**src/rtl/id_ex_stage.sv**
```systemverilog
// id_ex_stage: ID/EX pipeline register with load-use hazard detection.
//
// Captures decoded operands and control from ID every cycle and presents
// them to EX one cycle later. When the instruction in EX is a load whose
// destination is read by the instruction in ID, stall_o holds PC and IF/ID
// for one cycle while a bubble is loaded here. A taken branch/jump
// (flush_i) kills the ID instruction, also by loading a bubble.
//
// Ports:
//   clk_i, rst_n         clock (rising edge), async active-low reset
//   id_*                 decoded instruction from ID
//   wb_regwrite/rd/data  WB write port, bypassed into captured operands
//   flush_i              kill the instruction currently in ID
//   stall_o              combinational load-use stall request
//   ie_*                 registered ID/EX fields consumed by EX/forwarding
//   stall_cnt/flush_cnt  saturating event counters
module id_ex_stage #(
  parameter int DATA_W = 32,
  parameter int CNT_W  = 16
) (
  input  logic              clk_i,
  input  logic              rst_n,
  input  logic              id_valid,
  input  logic [4:0]        id_rs,
  input  logic [4:0]        id_rt,
  input  logic [4:0]        id_rd,
  input  logic [DATA_W-1:0] id_rs_data,
  input  logic [DATA_W-1:0] id_rt_data,
  input  logic [DATA_W-1:0] id_imm,
  input  logic              id_regwrite,
  input  logic              id_memread,
  input  logic              id_memwrite,
  input  logic              id_memtoreg,
  input  logic              id_alusrc,
  input  logic              id_regdst,
  input  logic [3:0]        id_aluctrl,
  input  logic              wb_regwrite,
  input  logic [4:0]        wb_rd,
  input  logic [DATA_W-1:0] wb_data,
  input  logic              flush_i,
  output logic              stall_o,
  output logic              ie_valid,
  output logic [4:0]        ie_rs,
  output logic [4:0]        ie_rt,
  output logic [4:0]        ie_registertowrite,
  output logic [DATA_W-1:0] ie_rs_data,
  output logic [DATA_W-1:0] ie_rt_data,
  output logic [DATA_W-1:0] ie_imm,
  output logic              ie_regwrite,
  output logic              ie_memread,
  output logic              ie_memwrite,
  output logic              ie_memtoreg,
  output logic              ie_alusrc,
  output logic [3:0]        ie_aluctrl,
  output logic [CNT_W-1:0]  stall_cnt,
  output logic [CNT_W-1:0]  flush_cnt
);

  localparam logic [CNT_W-1:0] CNT_MAX = {CNT_W{1'b1}};
  localparam logic [CNT_W-1:0] CNT_ONE = {{(CNT_W-1){1'b0}}, 1'b1};

  logic              valid_q, valid_d;
  logic [4:0]        rs_q, rs_d, rt_q, rt_d, rtw_q, rtw_d;
  logic [DATA_W-1:0] rs_data_q, rs_data_d, rt_data_q, rt_data_d, imm_q, imm_d;
  logic              regwrite_q, regwrite_d, memread_q, memread_d;
  logic              memwrite_q, memwrite_d, memtoreg_q, memtoreg_d;
  logic              alusrc_q, alusrc_d;
  logic [3:0]        aluctrl_q, aluctrl_d;
  logic [CNT_W-1:0]  stall_cnt_q, stall_cnt_d, flush_cnt_q, flush_cnt_d;

  logic use_rt;
  logic hazard;
  logic stall;
  logic bubble;

  // Load-use detection: rt only matters when it is a source (R-type or store data).
  always_comb begin
    use_rt = !id_alusrc || id_memwrite;
    hazard = valid_q && memread_q && (rtw_q != 5'd0) &&
             ((rtw_q == id_rs) || (use_rt && (rtw_q == id_rt))) && id_valid;
    stall  = hazard && !flush_i;
    bubble = flush_i || stall;
  end

  // Next ID/EX contents: datapath always loads, control is cleared on bubble or invalid slot.
  always_comb begin
    rs_d      = id_rs;
    rt_d      = id_rt;
    imm_d     = id_imm;
    alusrc_d  = id_alusrc;
    aluctrl_d = id_aluctrl;
    // A result being written back this cycle is newer than the register file read.
    if (wb_regwrite && (wb_rd != 5'd0) && (wb_rd == id_rs)) begin
      rs_data_d = wb_data;
    end else begin
      rs_data_d = id_rs_data;
    end
    if (wb_regwrite && (wb_rd != 5'd0) && (wb_rd == id_rt)) begin
      rt_data_d = wb_data;
    end else begin
      rt_data_d = id_rt_data;
    end
    if (!bubble && id_valid) begin
      valid_d    = 1'b1;
      regwrite_d = id_regwrite;
      memread_d  = id_memread;
      memwrite_d = id_memwrite;
      memtoreg_d = id_memtoreg;
      rtw_d      = id_regdst ? id_rd : id_rt;
    end else begin
      valid_d    = 1'b0;
      regwrite_d = 1'b0;
      memread_d  = 1'b0;
      memwrite_d = 1'b0;
      memtoreg_d = 1'b0;
      rtw_d      = 5'd0;
    end
  end

  // Saturating stall/flush event counters.
  always_comb begin
    if (stall && (stall_cnt_q != CNT_MAX)) begin
      stall_cnt_d = stall_cnt_q + CNT_ONE;
    end else begin
      stall_cnt_d = stall_cnt_q;
    end
    if (flush_i && (flush_cnt_q != CNT_MAX)) begin
      flush_cnt_d = flush_cnt_q + CNT_ONE;
    end else begin
      flush_cnt_d = flush_cnt_q;
    end
  end

  // ID/EX state and counter registers.
  always_ff @(posedge clk_i or negedge rst_n) begin
    if (!rst_n) begin
      valid_q     <= 1'b0;
      rs_q        <= 5'd0;
      rt_q        <= 5'd0;
      rtw_q       <= 5'd0;
      rs_data_q   <= {DATA_W{1'b0}};
      rt_data_q   <= {DATA_W{1'b0}};
      imm_q       <= {DATA_W{1'b0}};
      regwrite_q  <= 1'b0;
      memread_q   <= 1'b0;
      memwrite_q  <= 1'b0;
      memtoreg_q  <= 1'b0;
      alusrc_q    <= 1'b0;
      aluctrl_q   <= 4'd0;
      stall_cnt_q <= {CNT_W{1'b0}};
      flush_cnt_q <= {CNT_W{1'b0}};
    end else begin
      valid_q     <= valid_d;
      rs_q        <= rs_d;
      rt_q        <= rt_d;
      rtw_q       <= rtw_d;
      rs_data_q   <= rs_data_d;
      rt_data_q   <= rt_data_d;
      imm_q       <= imm_d;
      regwrite_q  <= regwrite_d;
      memread_q   <= memread_d;
      memwrite_q  <= memwrite_d;
      memtoreg_q  <= memtoreg_d;
      alusrc_q    <= alusrc_d;
      aluctrl_q   <= aluctrl_d;
      stall_cnt_q <= stall_cnt_d;
      flush_cnt_q <= flush_cnt_d;
    end
  end

  assign stall_o            = stall;
  assign ie_valid           = valid_q;
  assign ie_rs              = rs_q;
  assign ie_rt              = rt_q;
  assign ie_registertowrite = rtw_q;
  assign ie_rs_data         = rs_data_q;
  assign ie_rt_data         = rt_data_q;
  assign ie_imm             = imm_q;
  assign ie_regwrite        = regwrite_q;
  assign ie_memread         = memread_q;
  assign ie_memwrite        = memwrite_q;
  assign ie_memtoreg        = memtoreg_q;
  assign ie_alusrc          = alusrc_q;
  assign ie_aluctrl         = aluctrl_q;
  assign stall_cnt          = stall_cnt_q;
  assign flush_cnt          = flush_cnt_q;

endmodule
```
**config.mk**
```make
export PLATFORM = ihp-sg13g2
export DESIGN_NAME = id_ex_stage
export DESIGN_NICKNAME = d
export VERILOG_FILES = /design/src/rtl/id_ex_stage.sv
export SDC_FILE = /design/constraint.sdc
export NUM_CORES = 1
export LEC_CHECK = 0
export BUFFER_PORTS_ARGS = -buffer_cell sg13g2_buf_2
export CORE_MARGIN = 17
export CORE_UTILIZATION = 39
export DETAILED_ROUTE_END_ITERATION = 16
export HOLD_SLACK_MARGIN = 0.06
export PLACE_DENSITY = 0.79
export SETUP_SLACK_MARGIN = 0.15
export SYNTH_ARGS = -nofsm -noshare
export SYNTH_HDL_FRONTEND = slang
export SYNTH_SLANG_ARGS = --single-unit
```
**constraint.sdc**
```tcl
create_clock -name clk_i -period 1.3 [get_ports clk_i]
set_input_delay 0.325 -clock clk_i [delete_from_list [all_inputs] [get_ports clk_i]]
set_output_delay 0.325 -clock clk_i [all_outputs]
set_load 0.01 [all_outputs]
```
# After elaboration in Yosys (flattened, before gate mapping)
# Cells that the tools add are included.
# totals
out_inout_bits,154
ff_bits,153
# classes
n_mux,9
reduce_logical,20
addsub,2
n_eq_ne,6
# ops
operator,count
$mux W32,2
$add A16 B1 Y16 const B,2
$ne A16 B16 Y1 const B,2
$eq A5 B5 Y1,4
$logic_and A1 B1 Y1,12
$mux W5,2
$reduce_bool A5 Y1,2
$mux W1,5
$logic_not A1 Y1,3
$logic_or A1 B1 Y1,3

# Longest topological paths before layout
# depth
ltp_word,11
mapped_depth,7
mapped_depth_nobuf,5

# Worst setup path after synthesis
# Ideal clock, no wire load.
# synth_timing
path_kind,in2reg
startpoint,in wb_rd[2]
endpoint,"reg rs_data_q[10], in the netlist ie_rs_data[10]"
path_stages,5
required_time_ns,1.179
setup_ns,0.121
setup_slack_ns,0.011
n_path_buf,1
arrival_ns,1.168
cell_sequence,xnor2_1 -> nand3_1 -> nor4_2 -> buf_8 -> mux2_1
# synth_via
elab_chain_len,4
word_cells_on_any_way,5
# synth_lines
item,line,source
"start, declared",38,"input logic [4:0] wb_rd,"
$reduce_bool A5 Y1,93,if (wb_regwrite && (wb_rd != 5'd0) && (wb_rd == id_rs)) begin
$logic_and A1 B1 Y1,93,
$logic_and A1 B1 Y1 *,93,
$mux W32 *,93,
net rs_data_d[10],64,"logic [DATA_W-1:0] rs_data_q, rs_data_d, rt_data_q, rt_data_d, imm_q, imm_d;"
"end signal, assigned",141,rs_data_q <= {DATA_W{1'b0}};
"end signal, assigned",157,rs_data_q <= rs_data_d;
"end, declared",64,
# Mark *: on every way through the listed nets, which the timed path passes. The rest lies on a longest branch.
# A chain may end at the register's enable or synchronous reset.

# Worst setup path after layout
# layout_timing
startpoint,"reg rtw_q[0], in the netlist ie_registertowrite[0]"
endpoint,out stall_o
# layout_via
elab_chain_len,6
word_cells_on_any_way,9
# layout_lines
item,line,source
"start, declared",63,"logic [4:0] rs_q, rs_d, rt_q, rt_d, rtw_q, rtw_d;"
"start signal, assigned",156,rtw_q <= rtw_d;
$eq A5 B5 Y1,80,((rtw_q == id_rs) || (use_rt && (rtw_q == id_rt))) && id_valid;
$logic_and A1 B1 Y1,80,
$logic_or A1 B1 Y1,80,
$logic_and A1 B1 Y1 *,79,hazard = valid_q && memread_q && (rtw_q != 5'd0) &&
$logic_and A1 B1 Y1 *,80,
$logic_and A1 B1 Y1 *,81,stall = hazard && !flush_i;
"end, declared",41,"output logic stall_o,"
# Mark *: on every way between the ends. The rest lies on a longest branch, timed or not.

==> results_dict.tcl <==
set metrics [dict create \
    synth_ff_type "dfrbpq_1" \
    cts_sinks 153 \
    startpoint_type "flop" \
    setup_slack_ns -0.215 \
    crit_start "ie_registertowrite[0]" \
    dieArea_mm2 0.0401 \
    hold_class "input pin to flop" \
    drc 0 \
    dr.pass1.iters 4 \
    final_antenna_net_count 0 \
    gr-usage-all-layers_pct 9.45 \
    reg2reg_slack_ns -0.05 \
    period_minus_slack_ns 1.52 \
    ys_seq_area_share_pct 69.4 \
    synth.top_cell.area_share_pct 69.4 \
    top_layer "Metal4" \
    drv_fanout 1 \
    utilization_pct 62.8 \
    numCtsBuffers 49 \
    rows 43 \
    clk_latency_ns 0.37 \
    violations "max-fanout violations, negative setup slack" \
    ys_warn_count 1 \
    synthTopCellsByCount "dfrbpq_1, mux2_1, xor2_1" \
    root_buffer "buf_8" \
    run_status "finished with violations" \
    slew_headroom_pct 91.2 \
    antenna_found_initial 0 \
    crit_fanout 4 \
    p_per_area_mw_per_mm2 778 \
    avgSynthCellArea_um2 26.4 \
    grt_pass1_vias 5243 \
    layout.cells.non_filler 909 \
    hold_viol 0 \
    synth_top_area_cell "dfrbpq_1" \
    antenna_cells 0 \
    hpwl_um 22200 \
    fillerInstances 1224 \
    ir_drop_uv 11700 \
    gp_congestion 0.589 \
    wl_metal4_um 264 \
    crit_path_end "stall_o" \
    routedWlPerCell_um 32.2 \
    maxCapViolations 0 \
    clk_pin_slew_ns 0.03 \
    synth_cells 409 \
    die_w_um 200 \
    setup_viol 9 \
    worst_pin_slew_ns 0.221 \
    cts_tree "built" \
    cts_buffer_depth 3 \
    start_util_pct 40.0 \
    die_y_um 200 \
    r2r_end "stall_cnt[13]" \
    design_area_mm2 0.0170 \
    timing.rr.start "ie_registertowrite[0]" \
    coreArea_mm2 0.0270 \
    vias 4833 \
    finalNetCount 1065 \
    dpl-instance-area_mm2 0.0145 \
    end_kind "output pin" \
    holdPathStages 1 \
    dp.cells 796 \
    wl_metal2_um 17500 \
    dr_wl_metal3_um 11400 \
    synth_most_common_cell "dfrbpq_1" \
    cp_data_required_time_ns 0.98 \
    taps 0 \
    grt_setup_unrepaired "true" \
    synth_cell_type_count 31 \
    leakage_nw 799 \
    grt_max_degree 17 \
    drt-initial-drc-count 231 \
    ys_top_cells_by_area "dfrbpq_1, mux2_1, xor2_1, xnor2_1, buf_8" \
    wl_um 29200 \
    via_per_inst 5.32 \
    r2r_cells 9 \
    port_buffers 316 \
    netlist_area_mm2 0.0108 \
    grt_pass1_wl_um 41600 \
    ys_ff_latch 153 \
    io_pins 317 \
    syn_nets 572 \
    fmax_mhz 660 \
    dp_slack_ns -0.148 \
    cts_max_level 5 \
    worstSetupPathType "flop to output pin" \
    arrival_ns 1.19 \
    area_growth_pct 57.1 \
    fin_skew_ns 0.00565 \
    slew_violations 0 \
    fin_crit_sh_pct 117 \
    drive_gt1_share_pct 50.3 \
    grt-ovfl-total 0 \
]
-- kinds of logic (layout without fill, tap and decap cells) --
| logic type | count (synthesis) | after routing | share of synthesized area, % |
|---|---|---|---|
| AOI/OAI and AO/OA | 17 | 17 | 1.55 |
| muxes | 71 | 71 | 12.0 |
| and+or+nand+nor | 99 | 99 | 8.91 |
| DFF | 153 | 153 | 69.4 |
| buffers and inverters | 28 | 528 | 2.64 |
| xor gates and xnor gates | 41 | 41 | 5.51 |
-- layer usage --
metal | up-vias | track usage (%)
Metal1 | 2537 | -
Metal2 | 2257 | 25.7
Metal3 | 39 | 13.5
Metal4 | 0 | 0
Metal5 | - | 0
-- how the worst min path moves through the flow --
| stage | slack, ns | startpoint | endpoint |
|---|---|---|---|
| CTS | 0.07 | id_rt[1] | ie_rt[1] |
| global route | 0.07 | id_rs[1] | ie_rs[1] |
| global placement | 0.27 | flush_cnt[3] | flush_cnt[3] |
| finish | 0.1 | id_rs[4] | ie_rs[4] |
| detailed placement | 0.27 | flush_cnt[3] | flush_cnt[3] |
| floorplan | 0.27 | stall_cnt[3] | stall_cnt[3] |
-- state kept, by name (all words and copies together) (netlist names) --
name,cells
ie_memtoreg,1
flush_cnt,16
ie_registertowrite,5
ie_rt_data,32
ie_imm,32
ie_aluctrl,4
ie_rs_data,32
ie_regwrite,1
ie_alusrc,1
ie_memwrite,1
stall_cnt,16
ie_memread,1
ie_rt,5
ie_valid,1
ie_rs,5
-- cell type report --
type	instances	area (um2)	area share, %
timing repair buffer	453	4560	26.9
clock inverter	7	38.1	0.225
sequential	153	7530	44.4
inverter	17	92.5	0.546
clock buffer	51	1520	8.96
multi-input combinational	228	3220	19.0
-- placed cells by master (no fill, tap or decap), types with 2 or more instances in the layout --
| cell | netlist | layout |
|---|---|---|
| dlygate4sd3_1 | 0 | 38 |
| inv_1 | 17 | 24 |
| nand3_1 | 13 | 13 |
| o21ai_1 | 4 | 4 |
| nand2b_1 | 2 | 2 |
| nor2_1 | 15 | 13 |
| nor4_2 | 2 | 14 |
| a21o_1 | 3 | 2 |
| nand4_1 | 7 | 7 |
| nand2_1 | 14 | 13 |
| and4_1 | 3 | 3 |
| buf_1 | 3 | 58 |
| buf_16 | 0 | 18 |
| nor3_1 | 12 | 4 |
| nor2b_1 | 6 | 6 |
| dfrbpq_2 | 0 | 17 |
| buf_8 | 6 | 46 |
| buf_2 | 0 | 341 |
| mux2_1 | 70 | 70 |
| a21oi_1 | 9 | 9 |
| and3_1 | 2 | 2 |
| or2_1 | 2 | 2 |
| nor2_2 | 1 | 3 |
| xor2_1 | 27 | 27 |
| xnor2_1 | 14 | 14 |
| and2_1 | 3 | 3 |
| nor3_2 | 2 | 10 |
| dfrbpq_1 | 153 | 136 |
| buf_4 | 2 | 3 |
-- per-stage QoR --
step | setup TNS, ns | power [mW] | hold slack [ns]
global placement | -5.90 | 7.76 | 0.270
CTS | -0.715 | 13.2 | 0.0659
detailed placement | -7.58 | 7.79 | 0.274
global route | -2.26 | 13.6 | 0.0668
finish | -0.408 | 13.2 | 0.0969
floorplan | 0 | 7.13 | 0.275
-- power breakdown --
group / total [mW] / internal, mW / switching, mW
clock network: 5.29 / 3.68 / 1.61
registers: 6.76 / 6.65 / 0.102
logic: 1.15 / 0.619 / 0.527
total: 13.2 / 11.0 / 2.24
-- worst max-delay path: stages (launching register included) --
cell	delay, ns
dfrbpq_2	0.21
xor2_1	0.11
nor4_2	0.15
a22oi_1	0.12
buf_4	0.10
nor2_2	0.05
buf_2	0.09
-- timing repair --
item | in CTS | in global routing
pin swaps | 6 | 17
setup buffers | 12 | 5
hold buffers | 37 | 1
setup endpoints to repair | 33 | 40
resized for setup | 9 | 22
hold endpoints to repair | 37 | 1
Power figures use the tool's default switching activity.
